`src/rtl/qspi_read_arbiter.sv`:
```
// qspi_read_arbiter: two-requester round-robin arbiter in front of a single QSPI line-read engine.
//
// Ports
//   clk, rst_n                  clock and synchronous active-low reset
//   req0_valid/addr/ready       requester 0 (instruction fetch) line read request
//   rsp0_valid/data/err/ready   requester 0 line response (err = timeout)
//   req1_valid/addr/ready       requester 1 (data port) line read request
//   rsp1_valid/data/err/ready   requester 1 line response (err = timeout)
//   q_rready                    qspi_interface idle and able to accept a read
//   q_read_en, q_addr           one-cycle read strobe and 16-byte aligned line address
//   q_dval, q_dout              one-cycle data-valid pulse and line data
module qspi_read_arbiter #(
   parameter int unsigned TIMEOUT = 1024
) (
   input  logic         clk,
   input  logic         rst_n,
   input  logic         req0_valid,
   input  logic [31:0]  req0_addr,
   output logic         req0_ready,
   output logic         rsp0_valid,
   output logic [127:0] rsp0_data,
   output logic         rsp0_err,
   input  logic         rsp0_ready,
   input  logic         req1_valid,
   input  logic [31:0]  req1_addr,
   output logic         req1_ready,
   output logic         rsp1_valid,
   output logic [127:0] rsp1_data,
   output logic         rsp1_err,
   input  logic         rsp1_ready,
   input  logic         q_rready,
   output logic         q_read_en,
   output logic [31:0]  q_addr,
   input  logic         q_dval,
   input  logic [127:0] q_dout
);
   localparam int CW = (TIMEOUT > 1) ? $clog2(TIMEOUT) : 1;
   localparam logic [CW-1:0] CNT_LAST = CW'(TIMEOUT - 1);

   typedef enum logic [1:0] {IDLE, ISSUE, WAIT, RESP} state_e;

   state_e         state_q, state_d;
   logic           last_q, last_d;
   logic           owner_q, owner_d;
   logic [31:0]    addr_q, addr_d;
   logic [CW-1:0]  cnt_q, cnt_d;
   logic [127:0]   data0_q, data0_d, data1_q, data1_d;
   logic           err0_q, err0_d, err1_q, err1_d;
   logic           gnt;

   // On a tie the requester that was not served last wins; otherwise whoever is asking.
   assign gnt       = (req0_valid & req1_valid) ? ~last_q : req1_valid;
   assign q_addr    = addr_q;
   assign rsp0_data = data0_q;
   assign rsp1_data = data1_q;
   assign rsp0_err  = err0_q;
   assign rsp1_err  = err1_q;

   always_comb begin
      state_d    = state_q;
      last_d     = last_q;
      owner_d    = owner_q;
      addr_d     = addr_q;
      cnt_d      = cnt_q;
      data0_d    = data0_q;
      data1_d    = data1_q;
      err0_d     = err0_q;
      err1_d     = err1_q;
      req0_ready = 1'b0;
      req1_ready = 1'b0;
      rsp0_valid = 1'b0;
      rsp1_valid = 1'b0;
      q_read_en  = 1'b0;
      case (state_q)
         IDLE: begin
            req0_ready = req0_valid & ~gnt;
            req1_ready = req1_valid & gnt;
            if (req0_ready | req1_ready) begin
               owner_d = gnt;
               addr_d  = (gnt ? req1_addr : req0_addr) & ~32'hF;
               state_d = ISSUE;
            end
         end
         ISSUE: begin
            q_read_en = q_rready;
            if (q_rready) begin
               cnt_d   = '0;
               state_d = WAIT;
            end
         end
         WAIT: begin
            // Data arriving on the final counted cycle still wins over the timeout.
            if (q_dval) begin
               if (owner_q) begin
                  data1_d = q_dout;
                  err1_d  = 1'b0;
               end else begin
                  data0_d = q_dout;
                  err0_d  = 1'b0;
               end
               state_d = RESP;
            end else if (cnt_q == CNT_LAST) begin
               if (owner_q) begin
                  data1_d = '0;
                  err1_d  = 1'b1;
               end else begin
                  data0_d = '0;
                  err0_d  = 1'b1;
               end
               state_d = RESP;
            end else begin
               cnt_d = cnt_q + CW'(1);
            end
         end
         RESP: begin
            rsp0_valid = ~owner_q;
            rsp1_valid = owner_q;
            if (owner_q ? rsp1_ready : rsp0_ready) begin
               last_d  = owner_q;
               state_d = IDLE;
            end
         end
         default: state_d = IDLE;
      endcase
      // Handshake outputs are forced quiet while reset is held, before the state register clears.
      if (!rst_n) begin
         req0_ready = 1'b0;
         req1_ready = 1'b0;
         rsp0_valid = 1'b0;
         rsp1_valid = 1'b0;
         q_read_en  = 1'b0;
      end
   end

   always_ff @(posedge clk) begin
      if (!rst_n) begin
         state_q <= IDLE;
         last_q  <= 1'b1;
         owner_q <= 1'b0;
         addr_q  <= '0;
         cnt_q   <= '0;
         data0_q <= '0;
         data1_q <= '0;
         err0_q  <= 1'b0;
         err1_q  <= 1'b0;
      end else begin
         state_q <= state_d;
         last_q  <= last_d;
         owner_q <= owner_d;
         addr_q  <= addr_d;
         cnt_q   <= cnt_d;
         data0_q <= data0_d;
         data1_q <= data1_d;
         err0_q  <= err0_d;
         err1_q  <= err1_d;
      end
   end
endmodule

```
`config.mk`:
```
export PLATFORM = ihp-sg13g2
export DESIGN_NAME = qspi_read_arbiter
export DESIGN_NICKNAME = d
export VERILOG_FILES = /design/src/rtl/qspi_read_arbiter.sv
export SDC_FILE = /design/constraint.sdc
export NUM_CORES = 1
export LEC_CHECK = 0
export CORE_ASPECT_RATIO = 0.75
export CORE_UTILIZATION = 40
export DETAILED_ROUTE_END_ITERATION = 16
export DONT_BUFFER_PORTS = 1
export PLACE_DENSITY = 0.68
export SKIP_CTS_REPAIR_TIMING = 1
export SLEW_MARGIN = 30
export SYNTH_ARGS = -nofsm -noshare
export SYNTH_HDL_FRONTEND = slang
export SYNTH_SLANG_ARGS = --single-unit
```
`constraint.sdc`:
```
create_clock -name clk -period 1.3 [get_ports clk]
set_input_delay 0.13 -clock clk [delete_from_list [all_inputs] [get_ports clk]]
set_output_delay 0.13 -clock clk [all_outputs]
set_load 0.01 [all_outputs]
```
==> results.json, run 1 <==
{
  "status": "complete, but fails checks",
  "violations": "hold timing, setup timing",
  "synth_top_cells_by_area": "dfrbpq_1 55%, mux2_1 11%, and2_1 8.9%, a21oi_1 5.9%, nand2b_1 4.5%",
  "synth_comb_area_leader": "simple AND/OR/NAND/NOR gates",
  "ys_ff_latch": 300,
  "yosys_warnings": 1,
  "wl_metal4_um": 729,
  "r2r_end": "rsp1_data[10]",
  "period_share": 1.01,
  "hold_viol_final": 56,
  "slew_headroom": 0.903,
  "powerDensity_nw_per_um2": 689,
  "start_util": 0.408,
  "drv_cap": 0,
  "hold_path_class": "in2reg",
  "grt_max_degree": 137,
  "grt_overflow_total": 0,
  "nNetsFinal": 2013,
  "drt-metal2-wl_mm": 31.5,
  "finalPower_mw": 22.0,
  "avgViaCountPerCell": 5.59,
  "synthMuxAreaShare": 0.107,
  "yosysSeqAreaShare": 0.554,
  "critical_path_arrival_ps": 1460,
  "critPathLaunchType": "flip-flop",
  "clock_path_buffers": 3,
  "drive_above_1_share": 0.104,
  "synth_xor_area_frac": 0,
  "yosysMostFrequentCell": "dfrbpq_1",
  "syn_area_sq_um": 26600,
  "post-place-ws_ps": -431,
  "worstSkewPairLatency_ps": 270,
  "fmaxAchievable_mhz": 762,
  "diodes": 0,
  "cts_buffers": 47,
  "hold_path.startpoint": "rst_n",
  "cts.clk_slew.worst_paths_ps": 30,
  "ys_top_cells_by_count": "300 x dfrbpq_1, 261 x and2_1, 174 x a21oi_1",
  "switching_power_mw": 3.37,
  "die_h_um": 258,
  "antenna_left": 0,
  "die_area_sq_um": 85800,
  "pwr-share-comb": 0.044,
  "hpwl_mm": 46.8,
  "pwr-share-clk": 0.373,
  "finalSetupTns_ps": -42.5,
  "rsz0062_at_grt": "true",
  "synth_top_area_frac": 0.554,
  "synthCells": 1393,
  "synth_simple_gate_area_frac": 0.205,
  "fin_skew_ps": 5.49,
  "htreeDepth": 3,
  "timing.hold.ws_ps": -35.4,
  "antenna_found_initial": 0,
  "path_class": "reg2reg",
  "fillers": 3628,
  "seqPwrFrac": 0.582,
  "sw_frac_of_total": 0.153,
  "ir_drop_mv": 10.5,
  "grt_pass1_vias": 10500,
  "setup_violations": 9,
  "area_growth_pct": 20.4,
  "cts_root_buffer": "buf_16",
  "worstPathRequired_ps": 1450,
  "cts.sinks": 300,
  "cts_tree": "built",
  "num_vias": 10100,
  "firstDrtPassIters": 4,
  "cp_max_fo": 8,
  "core_area_sq_um": 65100,
  "ioPinCount": 495,
  "dieWidth_um": 333,
  "rows": 58,
  "synth_compound_area_frac": 0.0634,
  "min_path_cells": 1,
  "grtUsageTotal": 0.0871,
  "critPathCaptureType": "flip-flop",
  "p_leak_nw": 2280,
  "timing.rr.start": "cnt_q[0]",
  "netlist.top_cell.by_area": "dfrbpq_1",
  "synth.distinct_cells": 28,
  "tap-cell-count": 0,
  "drc": 0,
  "drv_fanout": 0,
  "yosys_most_used_dff": "dfrbpq_1",
  "setup_ws_ps": -11.8,
  "fin_crit_ps": 1310,
  "placed_cells": 1753,
  "gp_congestion": 0.590,
  "rrSetupSlack_ps": -10,
  "wire_per_inst_um": 32.6,
  "stdcell_count": 1814,
  "port-buffer-count": 0,
  "maxSlewViolCount": 0,
  "reg2reg_depth": 8,
  "hold_path_end": "rsp1_data[36]",
  "wl_metal3_mm": 26.9,
  "grt_pass1_wl_mm": 85.0,
  "worst_pin_slew_ps": 244,
  "synth.avg_cell_area_sq_um": 19.1,
  "p_int_mw": 18.7,
  "drtIter0Drc": 363,
  "wl_mm": 59.2
}
-- power by group through the flow --
stage	Sequential (mW)	Clock, mW	Combinational [mW]
finish	12.8	8.23	0.977
detailed placement	12.9	0	0.887
CTS	12.8	8.35	0.894
global placement	12.9	0	0.872
global route	12.8	8.69	1.08
floorplan	12.9	0	0.778
-- cell usage in the layout, fill, tap and decap left out, drive strengths merged, types with 4 or more instances in the layout --
cell	netlist	layout
mux2	157	157
nor3	9	9
inv	6	7
nor2b	32	32
and2	261	261
and3	5	5
o21ai	10	10
nand3	4	4
dfrbpq	300	300
nand2b	131	131
nor2	43	43
buf	112	229
nand2	138	138
tiehi	1	300
tielo	1	4
a21oi	175	175
-- layout make-up --
cell class	count	area (sq um)	area share
Clock buffer	49	2220	0.0695
Clock inverter	1	10.9	0.000341
Inverter	6	32.7	0.00102
Multi-Input combinational cell	973	10100	0.316
Sequential cell	300	14700	0.460
Tie cell	304	2210	0.0690
Timing Repair Buffer	181	2690	0.0842
-- critical path, cell delays in order (launching register included) --
cell and delay (ps):
dfrbpq_1 180, and4_1 180, and3_2 150, o21ai_1 80, buf_2 160, buf_8 130
buf_8 90, mux2_1 130, and2_1 90
-- flip-flops by register name, summed over array words and instances, names as in the netlist --
signal	flops
rsp0_data	128
rsp1_data	128
q_addr	28
cnt_q	10
state_q	2
last_q	1
owner_q	1
rsp0_err	1
rsp1_err	1
-- worst max path at each step --
| stage | from | to | slack, ps | cells after the start |
|---|---|---|---|---|
| detailed placement | cnt_q[3] | rsp0_data[101] | -430 | 8 |
| floorplan | cnt_q[0] | rsp1_data[100] | 20 | 10 |
| finish | cnt_q[0] | rsp1_data[10] | -10 | 8 |
| CTS | cnt_q[5] | rsp0_data[100] | -460 | 8 |
| global placement | cnt_q[3] | rsp0_data[110] | -400 | 8 |
| global route | cnt_q[0] | rsp1_data[67] | -120 | 9 |
-- logic make-up (layout without fill, tap and decap cells) --
family / Yosys count / count (layout)
and+or+nand+nor: 631 / 631
other: 2 / 304
AOI/OAI and AO/OA: 185 / 185
buffers and inverters: 118 / 237
DFF: 300 / 300
muxes: 157 / 157
-- routing by layer --
layer,share of wire,up-vias,track usage
Metal1,-,5340,-
Metal2,0.53,4697,0.208
Metal3,0.45,112,0.146
Metal4,0.012,0,0.000810
Metal5,0,-,0
-- stage by stage --
step	utilization	area, sq um
2_1_floorplan	-	28700
3_3_place_gp	0.443	28800
3_5_place_dp	0.443	28800
4_1_cts	0.477	31100
5_1_grt	0.491	32000
6_report	0.491	32000
No activity file was read; power rests on OpenSTA's default activity.
==> run 2: changes to the inputs <==
--- a/config.mk
+++ b/config.mk
@@ -10,6 +10,7 @@
 export DETAILED_ROUTE_END_ITERATION = 16
 export DONT_BUFFER_PORTS = 1
 export PLACE_DENSITY = 0.68
+export REMOVE_ABC_BUFFERS = 1
 export SKIP_CTS_REPAIR_TIMING = 1
 export SLEW_MARGIN = 30
 export SYNTH_ARGS = -nofsm -noshare
==> results.json, run 2 (same netlist as run 1, synthesis figures left out) <==
{
  "timing.rr.start": "cnt_q[3]",
  "htreeDepth": 3,
  "rows": 58,
  "sw_frac_of_total": 0.155,
  "hpwl_mm": 46.0,
  "path_cells": "and4_1 > and3_2 > o21ai_1 > buf_2 > buf_8 > buf_4 > buf_1 > mux2_1 > and2_1",
  "fin_skew_ps": 14.2,
  "cts_buffers": 47,
  "port-buffer-count": 0,
  "hold_path.startpoint": "rst_n",
  "cp_max_fo": 7,
  "p_int_mw": 18.8,
  "dieWidth_um": 333,
  "clock_path_buffers": 3,
  "num_vias": 10000,
  "nNetsFinal": 2017,
  "gp_congestion": 0.601,
  "drtIter0Drc": 398,
  "layout_common_cells": "300 x dfrbpq_1, 300 x tiehi, 261 x and2_1",
  "ioPinCount": 495,
  "path_class": "reg2reg",
  "violations": "hold timing, setup timing",
  "die_h_um": 258,
  "area_growth_pct": 22.9,
  "seqPwrFrac": 0.578,
  "status": "complete, but fails checks",
  "grt_overflow_total": 0,
  "setup.worst_path.end": "rsp1_data[109]",
  "cts.clk_slew.worst_paths_ps": 20,
  "maxSlewViolCount": 0,
  "core_area_sq_um": 65100,
  "drv_cap": 0,
  "fin_crit_ps": 1360,
  "cts_tree": "built",
  "powerDensity_nw_per_um2": 680,
  "pwr-share-clk": 0.373,
  "firstDrtPassIters": 4,
  "crit_start": "cnt_q[3]",
  "drc": 0,
  "tap-cell-count": 0,
  "fmaxAchievable_mhz": 736,
  "period_share": 1.04,
  "wire_per_inst_um": 32.3,
  "max_stage_delay_ps": 180,
  "worst_pin_slew_ps": 264,
  "avgViaCountPerCell": 5.52,
  "fillers": 3516,
  "grt_max_degree": 137,
  "start_util": 0.408,
  "critical_path_arrival_ps": 1520,
  "grt_pass1_wl_mm": 83.8,
  "critical_path_buf_inv_count": 4,
  "dpl_cell_area_sq_um": 28900,
  "setup_violations": 64,
  "cts_root_buffer": "buf_16",
  "switching_power_mw": 3.44,
  "rsz0062_at_grt": "true",
  "slew_headroom": 0.895,
  "setup_ws_ps": -58.1,
  "cp_num_cells": 9,
  "rrSetupSlack_ps": -60,
  "hold_path_class": "in2reg",
  "grtUsageTotal": 0.0859,
  "hold_viol_final": 35,
  "timing.hold.ws_ps": -45.1,
  "cp_top_family": "simple AND/OR/NAND/NOR gates",
  "slowest_stage": "dfrbpq_1",
  "critPathCaptureType": "flip-flop",
  "worstSkewPairLatency_ps": 270,
  "drv_fanout": 0,
  "antenna_left": 0,
  "wl_mm": 58.7,
  "r2r_end": "rsp1_data[109]",
  "worstPathRequired_ps": 1460,
  "reg2reg_depth": 9,
  "pwr-share-comb": 0.048,
  "antenna_found_initial": 0,
  "final_area_sq_um": 32600,
  "utilization": 0.501,
  "diodes": 0,
  "p_leak_nw": 2280,
  "ir_drop_mv": 12.1,
  "die_area_sq_um": 85800,
  "cts.sinks": 300,
  "finalSetupTns_ps": -1690,
  "drive_above_1_share": 0.115,
  "critPathLaunchType": "flip-flop",
  "grt_pass1_vias": 10500
}
-- run 2: cell count changes in the layout (fill, tap and decap cells not counted), moves of 3 or more --
cell	delta
dlygate4sd3_1	+3
buf_8	-4
nand2_2	+21
buf_4	+4
nand2_1	-21
buf_16	+16
buf_2	-17
-- run 2: worst min path at each step --
stage | to | cells after the start
final | rsp1_data[77] | 1
after global routing | rsp1_data[63] | 1
after CTS | rsp1_data[77] | 1
after detailed placement | rsp1_data[63] | 1
after global placement | rsp1_data[126] | 1
after floorplan | last_q | 1
-- run 2: cell type report --
class / instances / area (sq um) / area share
Timing Repair Buffer: 185 / 3290 / 0.101
Sequential cell: 300 / 14700 / 0.450
Tie cell: 304 / 2210 / 0.0676
Inverter: 6 / 32.7 / 0.00100
Clock inverter: 1 / 10.9 / 0.000334
Clock buffer: 49 / 2220 / 0.0681
Multi-Input combinational cell: 973 / 10200 / 0.312
-- run 2: worst reg2reg max path: stages (launching register included) --
cell and delay [ps]:
dfrbpq_1 180, and4_1 190, and3_2 150, o21ai_1 110, buf_2 110, buf_8 90, buf_4 110, buf_1 90
mux2_1 140, and2_1 90
-- run 2: through the flow --
step,power [mW],instances,worst slack [ps]
2_1_floorplan,13.7,1583,-4600
3_3_place_gp,13.8,1747,-267
3_5_place_dp,13.8,1754,-314
4_1_cts,22.1,1804,-326
5_1_grt,22.7,1818,-150
6_report,22.2,1818,-58.1
-- run 2: power by group through the flow --
stage	registers (mW)	logic [mW]	clock network, mW
after floorplan	12.9	0.857	0
after global placement	12.9	0.879	0
after detailed placement	12.9	0.906	0
after CTS	12.8	0.910	8.40
after global routing	12.8	1.17	8.73
final	12.8	1.07	8.29
-- run 2: metal layers --
layer   GRT usage  routed length, um  up-vias  share of wire
Metal5          0                 11        -        0.00019
Metal4   0.000405                501        2         0.0085
Metal3      0.153              28200      110           0.48
Metal2      0.194              30000     4584           0.51
Metal1          -                  -     5342              -
==> run 3: changes to the inputs <==
--- a/config.mk
+++ b/config.mk
@@ -11,6 +11,7 @@
 export DONT_BUFFER_PORTS = 1
 export PLACE_DENSITY = 0.68
 export REMOVE_ABC_BUFFERS = 1
+export SETUP_SLACK_MARGIN = 0.5
 export SKIP_CTS_REPAIR_TIMING = 1
 export SLEW_MARGIN = 30
 export SYNTH_ARGS = -nofsm -noshare
==> results.json, run 3 (same netlist as run 1, synthesis figures left out) <==
{
  "finalSetupTns_ps": -2140,
  "fin_crit_ps": 1370,
  "gp_congestion": 0.601,
  "fillers": 3369,
  "rows": 58,
  "setup_ws_ps": -66.9,
  "cts_root_buffer": "buf_16",
  "num_vias": 10200,
  "cts_buffers": 47,
  "multi_input_area_sq_um": 10400,
  "drc": 0,
  "timing.rr.start": "cnt_q[0]",
  "hold_path.startpoint": "rst_n",
  "pwr-share-comb": 0.059,
  "r2r_end": "rsp1_data[109]",
  "die_area_sq_um": 85800,
  "port-buffer-count": 0,
  "core_area_sq_um": 65100,
  "worstPathRequired_ps": 1460,
  "final_common_cell": "tiehi",
  "min_path_cells": 1,
  "drv_fanout": 0,
  "critical_path_arrival_ps": 1520,
  "pwr-share-clk": 0.370,
  "die_h_um": 258,
  "rsz0062_at_grt": "true",
  "drt-metal2-wl_mm": 31.0,
  "sw_frac_of_total": 0.157,
  "grt_max_degree": 137,
  "hold_path_end": "rsp1_data[77]",
  "layout_common_cells": "300 x tiehi, 299 x dfrbpq_1, 260 x and2_1",
  "cp_max_fo": 7,
  "grtUsageTotal": 0.0859,
  "clock_path_buffers": 3,
  "period_share": 1.05,
  "fmaxAchievable_mhz": 732,
  "finalPower_mw": 22.5,
  "wire_per_inst_um": 32.5,
  "cts.sinks": 300,
  "p_int_mw": 18.9,
  "grt_pass1_wl_mm": 83.8,
  "reg2reg_depth": 9,
  "hold_viol_final": 35,
  "dieWidth_um": 333,
  "placed_cells": 1754,
  "path_class": "reg2reg",
  "ir_drop_mv": 6.57,
  "cts.clk_slew.worst_paths_ps": 30,
  "timing.hold.ws_ps": -44.7,
  "regArea_sq_um": 14700,
  "start_util": 0.408,
  "nNetsFinal": 2053,
  "area_growth_pct": 29.3,
  "setup_violations": 69,
  "wl_mm": 60.3,
  "worstSkewPairLatency_ps": 270,
  "rrSetupSlack_ps": -70,
  "worst_pin_slew_ps": 238,
  "seqPwrFrac": 0.571,
  "antenna_left": 0,
  "hold_path_class": "in2reg",
  "critPathLaunchType": "flip-flop",
  "status": "complete, but fails checks",
  "stdcell_count": 1854,
  "hpwl_mm": 46.0,
  "critPathCaptureType": "flip-flop",
  "grt_pass1_vias": 10500,
  "grt_overflow_total": 0,
  "post-place-ws_ps": -314,
  "slew_headroom": 0.905,
  "wl_metal4_um": 662,
  "htreeDepth": 3,
  "drtIter0Drc": 423,
  "fin_skew_ps": 13.7,
  "maxSlewViolCount": 0,
  "switching_power_mw": 3.52,
  "drive_above_1_share": 0.162,
  "cts_tree": "built",
  "antenna_found_initial": 0,
  "tap-cell-count": 0,
  "p_leak_nw": 2230,
  "wl_metal3_mm": 28.6,
  "firstDrtPassIters": 5,
  "avgViaCountPerCell": 5.51,
  "drv_cap": 0,
  "ioPinCount": 495,
  "violations": "hold timing, setup timing",
  "powerDensity_nw_per_um2": 654,
  "diodes": 0
}
==> run 3: worst max-delay path by stage <==
stage / startpoint / to / slack (ps) / depth (start not counted)
after detailed placement: cnt_q[2] / rsp0_data[19] / -310 / 9
final: cnt_q[0] / rsp1_data[109] / -70 / 9
after CTS: cnt_q[3] / rsp0_data[19] / -330 / 9
after floorplan: cnt_q[0] / rsp1_data[0] / -4600 / 5
after global routing: cnt_q[0] / rsp1_data[92] / -170 / 9
after global placement: cnt_q[2] / rsp0_data[103] / -270 / 8
==> run 3: worst max-delay path, stage by stage (launching register included) <==
cell      delay, ps
dfrbpq_1        180
and4_1          180
and3_2          150
o21ai_1         110
buf_2           110
buf_8            90
buf_4           110
buf_1            90
mux2_1          140
and2_1           90
==> run 3: area by class of cell <==
| cell class | count | share of cell area |
|---|---|---|
| Sequential cell | 300 | 0.428 |
| Inverter | 6 | 0.000951 |
| Timing Repair Buffer | 221 | 0.137 |
| Clock inverter | 1 | 0.000317 |
| Clock buffer | 49 | 0.0648 |
| Multi-Input combinational cell | 973 | 0.304 |
| Tie cell | 304 | 0.0643 |
==> run 3: metrics by stage <==
step                      instance area, sq um   util
after global placement                   28900  0.443
after floorplan                          26900      -
final                                    34300  0.527
after CTS                                31200  0.479
after global routing                     34300  0.527
after detailed placement                 28900  0.444
==> run 3: per-layer routing <==
| metal | track usage | part of all wire |
|---|---|---|
| Metal5 | 0 | 0.000066 |
| Metal4 | 0.000405 | 0.011 |
| Metal3 | 0.153 | 0.47 |
| Metal2 | 0.194 | 0.51 |
==> run 3: power by group through the flow <==
| stage | Clock [mW] | Combinational, mW | Sequential [mW] |
|---|---|---|---|
| global placement | 0 | 0.879 | 12.9 |
| detailed placement | 0 | 0.906 | 12.9 |
| finish | 8.31 | 1.32 | 12.8 |
| floorplan | 0 | 0.857 | 12.9 |
| CTS | 8.40 | 0.910 | 12.8 |
| global route | 8.74 | 1.42 | 12.8 |
